`src/rtl/dp_ram_fifo_ctrl_pkg.sv`:
```
// dp_ram_fifo_ctrl_pkg: shared defaults and derived-size helpers for the FIFO controller
package dp_ram_fifo_ctrl_pkg;
    localparam int DEF_DATA_WIDTH    = 8;
    localparam int DEF_ADDR_WIDTH    = 8;
    localparam int DEF_DEPTH         = 2 ** DEF_ADDR_WIDTH;
    localparam int DEF_AFULL_THRESH  = DEF_DEPTH - 4;
    localparam int DEF_AEMPTY_THRESH = 4;

    function automatic int depth_of(input int aw);
        return 2 ** aw;
    endfunction

    function automatic int level_width_of(input int aw);
        return aw + 1;
    endfunction
endpackage

```
`src/rtl/dp_ram_fifo_ctrl_flag_gen.sv`:
```
// dp_ram_fifo_ctrl_flag_gen: registered FULL/EMPTY/AFULL/AEMPTY derived from next-cycle occupancy
module dp_ram_fifo_ctrl_flag_gen
    import dp_ram_fifo_ctrl_pkg::*;
#(
    parameter int ADDR_WIDTH    = DEF_ADDR_WIDTH,
    parameter int AFULL_THRESH  = DEF_AFULL_THRESH,
    parameter int AEMPTY_THRESH = DEF_AEMPTY_THRESH
) (
    input  logic                                  clk_i,
    input  logic                                  rst_i,
    input  logic [level_width_of(ADDR_WIDTH)-1:0] level_d_i,
    output logic                                  full_o,
    output logic                                  empty_o,
    output logic                                  afull_o,
    output logic                                  aempty_o
);
    localparam int LW = level_width_of(ADDR_WIDTH);
    localparam logic [LW-1:0] DEPTH_L = LW'(depth_of(ADDR_WIDTH));
    localparam logic [LW-1:0] AF_L    = LW'(AFULL_THRESH);
    localparam logic [LW-1:0] AE_L    = LW'(AEMPTY_THRESH);

    logic full_q, empty_q, afull_q, aempty_q;
    logic full_d, empty_d, afull_d, aempty_d;

    always_comb begin
        full_d   = level_d_i == DEPTH_L;
        empty_d  = level_d_i == '0;
        afull_d  = level_d_i >= AF_L;
        aempty_d = level_d_i <= AE_L;
    end

    always_ff @(posedge clk_i) begin
        if (rst_i) begin
            full_q   <= 1'b0;
            empty_q  <= 1'b1;
            afull_q  <= 1'b0;
            aempty_q <= 1'b1;
        end else begin
            full_q   <= full_d;
            empty_q  <= empty_d;
            afull_q  <= afull_d;
            aempty_q <= aempty_d;
        end
    end

    assign full_o   = full_q;
    assign empty_o  = empty_q;
    assign afull_o  = afull_q;
    assign aempty_o = aempty_q;
endmodule

```
`src/rtl/dp_ram_fifo_ctrl.sv`:
```
// dp_ram_fifo_ctrl: FIFO controller sequencing an external dual-port RAM (write port A, read port B)
// Read data is the RAM output passed through, qualified by a strobe one cycle after the accept.
module dp_ram_fifo_ctrl
    import dp_ram_fifo_ctrl_pkg::*;
#(
    parameter int DATA_WIDTH    = DEF_DATA_WIDTH,
    parameter int ADDR_WIDTH    = DEF_ADDR_WIDTH,
    parameter int AFULL_THRESH  = DEF_AFULL_THRESH,
    parameter int AEMPTY_THRESH = DEF_AEMPTY_THRESH
) (
    input  logic                                  clk_i,
    input  logic                                  rst_i,
    input  logic                                  wr_en_i,
    input  logic [DATA_WIDTH-1:0]                 wr_data_i,
    input  logic                                  rd_en_i,
    output logic [DATA_WIDTH-1:0]                 rd_data_o,
    output logic                                  rd_valid_o,
    input  logic                                  flush_i,
    output logic                                  full_o,
    output logic                                  empty_o,
    output logic                                  afull_o,
    output logic                                  aempty_o,
    output logic [level_width_of(ADDR_WIDTH)-1:0] level_o,
    output logic                                  overflow_o,
    output logic                                  underflow_o,
    output logic [ADDR_WIDTH-1:0]                 ram_waddr_o,
    output logic [DATA_WIDTH-1:0]                 ram_wdata_o,
    output logic                                  ram_we_o,
    output logic [ADDR_WIDTH-1:0]                 ram_raddr_o,
    input  logic [DATA_WIDTH-1:0]                 ram_rdata_i
);
    localparam int LW = level_width_of(ADDR_WIDTH);

    logic [ADDR_WIDTH-1:0] wr_ptr_q, wr_ptr_d, rd_ptr_q, rd_ptr_d;
    logic [LW-1:0]         level_q, level_d;
    logic                  rd_valid_q, rd_valid_d;
    logic                  overflow_q, overflow_d, underflow_q, underflow_d;
    logic                  full, empty, wr_acc, rd_acc;

    // Accepts use the registered flags, so a full FIFO refuses a write even when a read frees space
    always_comb begin
        wr_acc      = wr_en_i & ~full & ~flush_i & ~rst_i;
        rd_acc      = rd_en_i & ~empty & ~flush_i & ~rst_i;
        wr_ptr_d    = flush_i ? '0 : wr_ptr_q + ADDR_WIDTH'(wr_acc);
        rd_ptr_d    = flush_i ? '0 : rd_ptr_q + ADDR_WIDTH'(rd_acc);
        level_d     = flush_i ? '0 : level_q + LW'(wr_acc) - LW'(rd_acc);
        rd_valid_d  = rd_acc;
        overflow_d  = ~flush_i & (overflow_q | (wr_en_i & full));
        underflow_d = ~flush_i & (underflow_q | (rd_en_i & empty));
    end

    always_ff @(posedge clk_i) begin
        if (rst_i) begin
            wr_ptr_q    <= '0;
            rd_ptr_q    <= '0;
            level_q     <= '0;
            rd_valid_q  <= 1'b0;
            overflow_q  <= 1'b0;
            underflow_q <= 1'b0;
        end else begin
            wr_ptr_q    <= wr_ptr_d;
            rd_ptr_q    <= rd_ptr_d;
            level_q     <= level_d;
            rd_valid_q  <= rd_valid_d;
            overflow_q  <= overflow_d;
            underflow_q <= underflow_d;
        end
    end

    dp_ram_fifo_ctrl_flag_gen #(
        .ADDR_WIDTH    (ADDR_WIDTH),
        .AFULL_THRESH  (AFULL_THRESH),
        .AEMPTY_THRESH (AEMPTY_THRESH)
    ) u_fifo_flag_gen (
        .clk_i     (clk_i),
        .rst_i     (rst_i),
        .level_d_i (level_d),
        .full_o    (full),
        .empty_o   (empty),
        .afull_o   (afull_o),
        .aempty_o  (aempty_o)
    );

    assign full_o      = full;
    assign empty_o     = empty;
    assign level_o     = level_q;
    assign overflow_o  = overflow_q;
    assign underflow_o = underflow_q;
    assign ram_we_o    = wr_acc;
    assign ram_waddr_o = wr_ptr_q;
    assign ram_wdata_o = wr_data_i;
    assign ram_raddr_o = rd_ptr_q;
    assign rd_data_o   = ram_rdata_i;
    assign rd_valid_o  = rd_valid_q;
endmodule

```
`config.mk`:
```
export PLATFORM = asap7
export DESIGN_NAME = dp_ram_fifo_ctrl
export DESIGN_NICKNAME = d
export VERILOG_FILES = /design/src/rtl/dp_ram_fifo_ctrl_pkg.sv /design/src/rtl/dp_ram_fifo_ctrl_flag_gen.sv /design/src/rtl/dp_ram_fifo_ctrl.sv
export SDC_FILE = /design/constraint.sdc
export NUM_CORES = 1
export LEC_CHECK = 0
export ABC_CLOCK_PERIOD_IN_PS = 1545
export BUFFER_PORTS_ARGS = -buffer_cell BUFx2_ASAP7_75t_R
export CAP_MARGIN = 20
export CORE_AREA = 1 1 10 10.2
export CORNER = WC
export DETAILED_ROUTE_END_ITERATION = 6
export DIE_AREA = 0 0 11 11.2
export GPL_TIMING_DRIVEN = 0
export PLACE_DENSITY_LB_ADDON = 0.2
export REMOVE_ABC_BUFFERS = 1
export SYNTH_ARGS = -nofsm -noshare
export SYNTH_HDL_FRONTEND = slang
export SYNTH_SLANG_ARGS = --single-unit
```
`constraint.sdc`:
```
# times in ps, capacitances in fF
create_clock -name clk_i -period 1545 [get_ports clk_i]
set_clock_uncertainty 20 [all_clocks]
set_input_delay 77.25 -clock clk_i [delete_from_list [all_inputs] [get_ports clk_i]]
set_output_delay 77.25 -clock clk_i [all_outputs]
set_load 1 [all_outputs]
```
==> summary.txt, run 1 <==
Status
  • Status: complete, no violations

Global routing
  • GRT Overall Usage: 5.071%
  • Vias in the first global route: 1774
  • GRT overflow: 0
  • First-pass GRT wire length: 808 um
  • Largest net degree at the start of global routing: 28

Timing
  • RSZ-0062 raised after global routing: no
  • Slew Limit Fails: 0
  • Final period utilization: 45.52%
  • Final-report hold violation count: 0
  • Setup ws final: 841.7 ps
  • Finish-stage setup viols: 0
  • Post-route setup TNS: 0 ps
  • Max-slew headroom: 12.22%
  • Actual slew at the worst max-slew pin: 280.9 ps
  • Final min period: 703.3 ps
  • WHS: 16.57 ps
  • Fmax: 1.422 GHz

Worst setup path
  • Worst EP required: 1605 ps
  • Crit path kind: reg2reg
  • CP arrival: 764 ps
  • Slowest CP cell: DFFHQNx1
  • Most frequent CP cell: OR3x1
  • CP bufs+invs: 1
  • Worst-path fanout max: 5
  • Worst path top cell family by delay: simple AND/OR/NAND/NOR gates
  • Critical Path Source Type: register
  • Crit end category: register
  • Crit-path max cell delay: 109 ps
  • Cell Chain, Critical Path: AND2x2 > XNOR2x2 > OR2x2 > FAx1 > INVx1 > OR3x1 > OR4x1 > AND3x1 > OR3x1 > OA211x2 > AO21x1

Detailed routing
  • DRC: 0
  • 1st-pass router iterations: 3
  • Via density: 5.732
  • DR WL M3: 205 um
  • WL/cell: 1.597 um
  • M4 WL: 53 um
  • DRT iter0 DRCs: 46
  • Wirelength, routed: 500 um
  • M2 wire length: 207 um
  • Vias: 1794
  • Post-route ant nets: 0

Floorplan
  • Initial Util: 34.41%
  • Die width: 11 um
  • Die ar.: 123.2 sq um
  • Row Count: 33
  • Die height: 11.20 um
  • Core area: 79.87 sq um
  • I/O pin count: 70

Layout
  • FILL cells: 442
  • Share of cells above drive strength 1: 39.27%
  • FF+latch area: 9.331 sq um
  • Multi-input gate area: 14.36 sq um
  • Antenna diodes: 0
  • Post-layout util: 38.37%
  • Final #Nets: 268
  • Area Overhead vs Synth: 11.51%

Logic synthesis
  • Sequential share of the synthesized area: 33.95%
  • Cells after Synth: 229
  • Mapped cell area: 27.48 sq um
  • Synthesized flop and latch total: 32
  • Yosys warnings: 1
  • Main area contributors after synthesis: DFFHQNx1 (34%), XNOR2x2 (8.2%), BUFx2 (6.1%)
  • Share of the synthesized area in the top cell type: 33.95%
  • Leading area contributor after synthesis: DFFHQNx1
  • Synth unique cells: 31
  • Syn Area/Cell: 0.1200 sq um

Clock network
  • H-tree depth: 2
  • Post-CTS Resized: 0
  • Worst skew pair latency: 77 ps
  • Max Buffers Root-to-Sink: 2
  • Hold buffer count at CTS: 0
  • CTS sink count: 32
  • TritonCTS Buffers: 5
  • Clock transition at the registers of the reported paths: 47 ps
  • CTS tree: built
  • Clock root buffer: BUFx2
  • Post-CTS setup repair buffer count: 0

Place
  • DP Worst Slack: 775.4 ps
  • Placer Congestion: 0.5049
  • Port Buf Inserts: 37
  • HPWL reported at the end of detailed placement: 384.9 um

Power
  • Pwr per Cell Area: 1153 nW/um^2
  • VDD IR max: 0.2524 mV
  • Leakage Power: 446.6 nW

Flow run
  • Maximum capacitance violations: 0

Hold path
  • Hold Crit Class: in2reg
## synth_stat cells (all sizes together)
cell type	n
XNOR2	16
OAI21	7
OR2	10
AO221	2
AND3	17
OR4	5
AO21	7
OR5	2
NAND2	7
OA22	1
DFFHQN	32
AOI21	2
NAND3	1
FA	1
OA21	5
NOR2	9
INV	37
BUF	27
XOR2	3
OA211	1
AO31	1
OR3	16
AND4	2
AO32	1
OA31	1
AND2	16
## state kept, by name, indices dropped and copies added (netlist names)
name                      count
level_o                       9
ram_raddr_o                   8
ram_waddr_o                   8
overflow_o                    1
rd_valid_o                    1
u_fifo_flag_gen.aempty_o      1
u_fifo_flag_gen.afull_o       1
u_fifo_flag_gen.empty_o       1
u_fifo_flag_gen.full_o        1
underflow_o                   1
## worst paths after layout
path                                      from                                  end  slack, ps  depth (start not counted)
max          u_fifo_flag_gen.full_o$_SDFF_PP0_  u_fifo_flag_gen.aempty_o$_SDFF_PP1_        842                         11
min                                      rst_i                level_o[7]$_SDFF_PP0_         17                          2
max reg2reg  u_fifo_flag_gen.full_o$_SDFF_PP0_  u_fifo_flag_gen.aempty_o$_SDFF_PP1_        842                         11
min reg2reg          ram_waddr_o[1]$_SDFF_PP0_            ram_waddr_o[2]$_SDFF_PP0_         81                          2
## area by class of cell
| class | count | area share (%) |
|---|---|---|
| tap | 66 | 6.280 |
| clock buffer | 7 | 2.093 |
| multi-input combinational | 133 | 46.86 |
| sequential | 32 | 30.45 |
| inverter | 37 | 5.281 |
| clock inverter | 1 | 0.2379 |
| timing repair buffer | 37 | 8.801 |
## per-stage QoR
stage	power [mW]	instance area (sq um)	instances
3_5_place_dp	0.02400	29.93	305
3_3_place_gp	0.02400	29.93	305
5_1_grt	0.03642	30.65	313
4_1_cts	0.03559	30.65	313
2_1_floorplan	0.02306	25.31	202
6_report	0.03535	30.65	313
## cell families (layout without fill, tap and decap cells)
group	count (synthesis)	after routing	synth area share (%)
buffers and inverters	64	82	13.79
AO/OA/AOI/OAI	28	28	11.99
XOR/XNOR	19	19	11.19
AND/OR/NAND/NOR	85	85	28.33
adder cells (fa/ha/maj)	1	1	0.7427
flip-flops	32	32	33.95
## worst reg2reg max path, stage by stage (launching register included)
cell and delay (ps):
DFFHQNx1 109, AND2x2 51, XNOR2x2 69, OR2x2 49, FAx1 65, INVx1 26
OR3x1 58, OR4x1 72, AND3x1 32, OR3x1 59, OA211x2 66, AO21x1 32
## metal layers
layer  up-vias  GRT usage [%]  part of all wire [%]
M4          37          3.052                    11
M5          14          1.511                   4.2
M2         925          10.96                    41
M6           0         0.9317                   2.2
M1         745              -                     -
M3          73          8.913                    41
M7           -              0                     0
## placed cells by master (no fill, tap or decap), types with 5 or more instances in the layout
cell type,instances
INVx1,37
OR2x2,10
AND2x2,14
OAI21x1,7
AND3x1,17
NAND2x1,7
XNOR2x2,14
OR3x1,16
OA21x2,5
BUFx2,43
NOR2x1,9
DFFHQNx1,32
AO21x1,7
OR4x1,5
## report_power, final
| group | leakage (nW) | switching (mW) | internal, mW | total [mW] |
|---|---|---|---|---|
| registers | 82.1 | 0.000183 | 0.0194 | 0.0197 |
| clock network | 11.0 | 0.00681 | 0.00541 | 0.0122 |
| logic | 354 | 0.00156 | 0.00149 | 0.00341 |
(Power assumes the default switching activity.)
==> inputs of run 2 (changes only) <==
--- a/config.mk
+++ b/config.mk
@@ -5,7 +5,7 @@
 export SDC_FILE = /design/constraint.sdc
 export NUM_CORES = 1
 export LEC_CHECK = 0
-export ABC_CLOCK_PERIOD_IN_PS = 1545
+export ABC_CLOCK_PERIOD_IN_PS = 735
 export BUFFER_PORTS_ARGS = -buffer_cell BUFx2_ASAP7_75t_R
 export CAP_MARGIN = 20
 export CORE_AREA = 1 1 10 10.2
==> constraint.sdc (replaced) <==
# times in ps, capacitances in fF
create_clock -name clk_i -period 735 [get_ports clk_i]
set_clock_uncertainty 20 [all_clocks]
set_input_delay 36.75 -clock clk_i [delete_from_list [all_inputs] [get_ports clk_i]]
set_output_delay 36.75 -clock clk_i [all_outputs]
set_load 1 [all_outputs]
==> run 2 against run 1 <==
  * Final cell count rose by 1.6%
  * Via count rose by 0.39%
  * Clock power rose by 110%
  * Cell area rose by 1.2%
  * Die area did not move
  * Register-to-register slack got worse by 810 ps
==> summary.txt, run 2 (synthesis results as in run 1) <==
Status
  • Status: complete, no violations

Layout
  • Commonest non-fill, non-tap cells in the layout: BUFx2 (48), INVx1 (37), DFFHQNx1 (32)
  • Area Overhead vs Synth: 12.84%
  • FILL cells: 446 (+0.90%)
  • Final cell count without fillers: 318 (+1.6%)
  • Antenna diodes: 0 (unchanged)
  • Final #Nets: 273 (+1.9%)
  • Post-layout util: 38.83% (+0.46 points)
  • Largest register FFs: 9 (unchanged)
  • Share of cells above drive strength 1: 40.48% (+1.2 points)
  • Most common cell after layout, fill and taps aside: BUFx2

Timing
  • Final min period: 703.5 ps (+0.2829 ps)
  • Final period utilization: 95.72% (+50 points)
  • Slew Limit Fails: 0 (unchanged)
  • Final-report hold violation count: 0 (unchanged)
  • Finish-stage setup viols: 0 (unchanged)
  • Fmax: 1.421 GHz (about the same)
  • Actual slew at the worst max-slew pin: 286.8 ps (+5.874 ps)
  • Max-slew headroom: 10.39% (-1.8 points)
  • Post-route setup TNS: 0 ps (unchanged)
  • RSZ-0062 raised after global routing: no

Hold path
  • Hold depth: 3 (+1)
  • Hold Crit Class: in2reg

Place
  • Port Buf Inserts: 37 (unchanged)
  • Placer Congestion: 0.5049 (unchanged)
  • Post-Place Cells: 305 (unchanged)
  • HPWL reported at the end of detailed placement: 384.9 um (unchanged)

Global routing
  • Vias in the first global route: 1779 (+0.28%)
  • Largest net degree at the start of global routing: 28 (unchanged)
  • GRT overflow: 0 (unchanged)
  • First-pass GRT wire length: 817 um (+1.1%)
  • GRT Overall Usage: 5.129% (+0.058 points)

Clock network
  • TritonCTS Buffers: 5 (unchanged)
  • CTS tree: built
  • Worst skew pair latency: 77 ps (about the same)
  • CTS sink count: 32 (unchanged)
  • Clock transition at the registers of the reported paths: 47 ps (about the same)
  • Post-CTS Resized: 0 (unchanged)
  • Post-CTS setup repair buffer count: 0 (unchanged)
  • H-tree depth: 2 (unchanged)
  • Clock root buffer: BUFx2
  • Hold buffer count at CTS: 4 (+4)
  • Max Buffers Root-to-Sink: 2 (unchanged)

Floorplan
  • Die width: 11 um (unchanged)
  • Core area: 79.87 sq um (unchanged)
  • I/O pin count: 70 (unchanged)
  • Row Count: 33 (unchanged)
  • Die ar.: 123.2 sq um (unchanged)
  • Die height: 11.20 um (unchanged)
  • Initial Util: 34.41% (unchanged)

Detailed routing
  • DRT iter0 DRCs: 50 (+8.7%)
  • Vias: 1801 (+0.39%)
  • Post-route ant nets: 0 (unchanged)
  • WL/cell: 1.585 um (-0.78%)
  • Via density: 5.664 (-1.2%)
  • 1st-pass router iterations: 3 (unchanged)
  • DRC: 0 (unchanged)
  • Wirelength, routed: 504 um (+0.80%)

Worst setup path
  • R2r worst-path depth: 11 (unchanged)
  • CP arrival: 764 ps (about the same)
  • RR Startpoint: u_fifo_flag_gen.full_o$_SDFF_PP0_
  • Worst EP required: 796 ps (-809 ps)
  • R2r endpoint: u_fifo_flag_gen.aempty_o$_SDFF_PP1_
  • Critical path launch point: u_fifo_flag_gen.full_o$_SDFF_PP0_
  • Worst-path fanout max: 5 (unchanged)
  • Critical Path Source Type: register
  • Crit path kind: reg2reg
  • CP endpoint: u_fifo_flag_gen.aempty_o$_SDFF_PP1_
  • Crit end category: register
  • FF-to-FF setup slack: 31 ps (-810 ps)

Power
  • Pwr Total: 74.25 uW (+110%)
  • VDD IR max: 0.5318 mV (+110%)
  • Pwr per Cell Area: 2394 nW/um^2 (+110%)
  • Leakage Power: 451.3 nW (+1.1%)

Flow run
  • Maximum capacitance violations: 0 (unchanged)
[run 2: worst min-delay path by stage]
stage / slack [ps] / end / start
2_1_floorplan: 12 / level_o[7]$_SDFF_PP0_ / rst_i
3_3_place_gp: 54 / rd_data_o[0] / ram_rdata_i[0]
3_5_place_dp: 54 / rd_data_o[0] / ram_rdata_i[0]
4_1_cts: 0.5 / u_fifo_flag_gen.afull_o$_SDFF_PP0_ / flush_i
5_1_grt: 2 / u_fifo_flag_gen.aempty_o$_SDFF_PP1_ / rst_i
6_report: 5 / u_fifo_flag_gen.aempty_o$_SDFF_PP1_ / rst_i
[run 2: critical path, stage by stage (launching register included)]
cell and delay [ps]:
DFFHQNx1 109, AND2x2 51, XNOR2x2 68, OR2x2 49
FAx1 65, INVx1 26, OR3x1 58, OR4x1 71
AND3x1 32, OR3x1 60, OA211x2 66, AO21x1 32
[run 2: power breakdown]
part / internal, mW / switching, mW / leakage, nW
registers: 0.0409 / 0.000386 / 82.1
logic: 0.00340 / 0.00338 / 358
clock network: 0.0114 / 0.0144 / 11.0
[run 2: routing by layer]
metal	routed length (um)	vias up	global-route usage, %
M4	51	35	3.019
M1	-	756	-
M5	21	14	1.511
M3	204	70	8.812
M7	0	-	0
M2	215	926	11.40
M6	11	0	0.9317
[run 2: metrics by stage]
stage / worst slack (ps) / cell area [sq um] / hold WS [ps]
final: 31.46 / 31.01 / 4.846
after global routing: 13.90 / 31.01 / 2.385
after CTS: 32.89 / 30.94 / 0.5306
after detailed placement: 5.862 / 29.93 / 53.56
after global placement: 1.398 / 29.93 / 53.56
after floorplan: 79.93 / 25.31 / 11.83
[run 2: area by class of cell]
cell class / instances / area (sq um) / share of cell area, %
sequential: 32 / 9.331 / 30.09
clock inverter: 1 / 0.07290 / 0.2351
inverter: 37 / 1.618 / 5.219
multi-input combinational: 133 / 14.36 / 46.31
tap: 66 / 1.925 / 6.206
timing repair buffer: 42 / 3.062 / 9.873
clock buffer: 7 / 0.6415 / 2.069
==> inputs of run 3 (changes only) <==
--- a/config.mk
+++ b/config.mk
@@ -8,10 +8,10 @@
 export ABC_CLOCK_PERIOD_IN_PS = 735
 export BUFFER_PORTS_ARGS = -buffer_cell BUFx2_ASAP7_75t_R
 export CAP_MARGIN = 20
-export CORE_AREA = 1 1 10 10.2
+export CORE_AREA = 2 2 11 11.2
 export CORNER = WC
 export DETAILED_ROUTE_END_ITERATION = 6
-export DIE_AREA = 0 0 11 11.2
+export DIE_AREA = 0 0 13 13.2
 export GPL_TIMING_DRIVEN = 0
 export PLACE_DENSITY_LB_ADDON = 0.2
 export REMOVE_ABC_BUFFERS = 1
==> run 3 against run 2 <==
  * Utilization up 0.79 points
  * Non-clock buffer count up 1
  * Register-to-register slack better by 5 ps
  * Via count down 1.0%
  * Maximum frequency up 0.75%
  * Count of clock-buffer cells in the layout unchanged
  * Sequential power about the same
  * Clock power up 40%
  * Routed wire length up 6.9%
  * Combinational power about the same
  * Cell area up 1.4%
  * Critical path type unchanged
==> summary.txt, run 3 (synthesis results as in run 1) <==
Power
  • VDD IR max: 0.6186 mV (+16%)
  • Leakage Power: 462.5 nW (+2.5%)
  • Pwr per Cell Area: 2685 nW/um^2 (+12%)

Layout
  • FILL cells: 443 (-0.67%)
  • Antenna diodes: 0 (unchanged)
  • Largest register FFs: 9 (unchanged)
  • Share of cells above drive strength 1: 40.71% (+0.24 points)
  • Most common cell after layout, fill and taps aside: BUFx2
  • Final #Nets: 274 (+0.37%)
  • Area Overhead vs Synth: 14.43%
  • Final cell count without fillers: 319 (+0.31%)
  • Commonest non-fill, non-tap cells in the layout: BUFx2 (48), INVx1 (37), DFFHQNx1 (32)

Worst setup path
  • CP arrival: 754 ps (-10 ps)
  • Worst-path fanout max: 5 (unchanged)
  • Worst EP required: 791 ps (-5 ps)
  • Crit path kind: reg2reg
  • Crit end category: register
  • Critical Path Source Type: register

Global routing
  • Largest net degree at the start of global routing: 28 (unchanged)
  • First-pass GRT wire length: 858 um (+5.0%)
  • GRT Overall Usage: 3.895% (-1.2 points)
  • Vias in the first global route: 1756 (-1.3%)
  • GRT overflow: 0 (unchanged)

Timing
  • RSZ-0062 raised after global routing: no
  • Final-report hold violation count: 0 (unchanged)
  • Final min period: 698.3 ps (-5.208 ps)
  • Actual slew at the worst max-slew pin: 280.9 ps (-5.837 ps)
  • Finish-stage setup viols: 0 (unchanged)
  • Max-slew headroom: 12.21% (+1.8 points)
  • Final period utilization: 95.01% (-0.71 points)
  • Post-route setup TNS: 0 ps (unchanged)
  • Slew Limit Fails: 0 (unchanged)
  • Fmax: 1.432 GHz (+0.75%)

Floorplan
  • Die width: 13 um (+18%)
  • Initial Util: 34.62% (+0.21 points)
  • Die height: 13.20 um (+18%)
  • Die ar.: 171.6 sq um (+39%)
  • Core area: 79.39 sq um (-0.60%)
  • I/O pin count: 70 (unchanged)
  • Row Count: 33 (unchanged)

Place
  • Placer Congestion: 0.4875 (-3.4%)
  • Post-Place Cells: 305 (unchanged)
  • Port Buf Inserts: 37 (unchanged)
  • HPWL reported at the end of detailed placement: 424.5 um (+10%)

Detailed routing
  • M4 WL: 51 um (unchanged)
  • WL/cell: 1.690 um (+6.6%)
  • M2 wire length: 215 um (unchanged)
  • DRT iter0 DRCs: 51 (+2.0%)
  • Max Used Layer: M6
  • 1st-pass router iterations: 3 (unchanged)
  • Post-route ant nets: 0 (unchanged)
  • Wirelength, routed: 539 um (+6.9%)
  • Via density: 5.589 (-1.3%)
  • DR WL M3: 233 um (+14%)
  • DRC: 0 (unchanged)
  • Vias: 1783 (-1.0%)

Hold path
  • Hold Crit Class: in2reg

Clock network
  • TritonCTS Buffers: 5 (unchanged)
  • H-tree depth: 2 (unchanged)
  • CTS tree: built
  • Worst skew pair latency: 78 ps (about the same)
  • Clock root buffer: BUFx2
  • CTS sink count: 32 (unchanged)
  • Max Buffers Root-to-Sink: 2 (unchanged)
  • Post-CTS setup repair buffer count: 0 (unchanged)
  • Clock transition at the registers of the reported paths: 49 ps (+2 ps)

Status
  • Status: complete, no violations

Flow run
  • Maximum capacitance violations: 0 (unchanged)
==> run 3: cell types whose count changed in the layout (fill, tap and decap cells not counted), sizes merged <==
| cell | change |
|---|---|
| BUF | +1 |
==> run 3: critical path: stages, from the launching register on <==
cell	delay, ps
DFFHQNx1	107
AND2x2	49
XNOR2x2	68
OR2x2	49
FAx1	61
INVx1	25
OR3x1	58
OR4x1	71
AND3x1	32
OR3x1	59
OA211x2	65
AO21x1	32
==> run 3: through the flow <==
stage / hold slack [ps] / power [mW] / instance area [sq um] / utilization [%] / setup slack [ps]
2_1_floorplan: 11.83 / 0.04807 / 25.31 / - / 79.93
3_3_place_gp: 53.56 / 0.05003 / 29.93 / 37.70 / 4.956
3_5_place_dp: 53.56 / 0.05001 / 29.93 / 37.70 / 6.469
4_1_cts: 1.425 / 0.08511 / 31.45 / 39.61 / 35.39
5_1_grt: 1.788 / 0.08660 / 31.45 / 39.61 / 11.23
6_report: 5.205 / 0.08445 / 31.45 / 39.61 / 36.67
==> run 3: report_power, final <==
part	switching, mW	internal [mW]
clock network	0.0149	0.0210
logic	0.00338	0.00341
registers	0.000386	0.0409
==> run 3: final cells by class <==
cell class | instances | area, sq um | share of cell area (%)
Multi-Input combinational cell | 133 | 14.36 | 45.67
Sequential cell | 32 | 9.331 | 29.67
Timing Repair Buffer | 43 | 3.135 | 9.968
Inverter | 37 | 1.618 | 5.146
Tap cell | 66 | 1.925 | 6.120
Clock buffer | 7 | 1.006 | 3.199
Clock inverter | 1 | 0.07290 | 0.2318
==> run 3: metal layers <==
metal / track usage, % / vias up
M1: - / 755
M2: 8.276 / 906
M3: 6.921 / 65
M4: 2.346 / 43
M5: 1.303 / 14
M6: 0.6198 / 0
M7: 0 / -
==> run 3: timing repair <==
item	CTS	global route
resized for setup	0	0
hold buffers	6	0
endpoints found under the hold margin	8	0
==> run 3: final timing paths <==
kind                                      from                                   to  slack (ps)  depth (start not counted)
max          u_fifo_flag_gen.full_o$_SDFF_PP0_  u_fifo_flag_gen.aempty_o$_SDFF_PP1_          37                         11
min                                      rst_i   u_fifo_flag_gen.empty_o$_SDFF_PP1_           5                          3
max reg2reg  u_fifo_flag_gen.full_o$_SDFF_PP0_  u_fifo_flag_gen.aempty_o$_SDFF_PP1_          37                         11
min reg2reg          ram_waddr_o[4]$_SDFF_PP0_            ram_waddr_o[5]$_SDFF_PP0_          74                          2
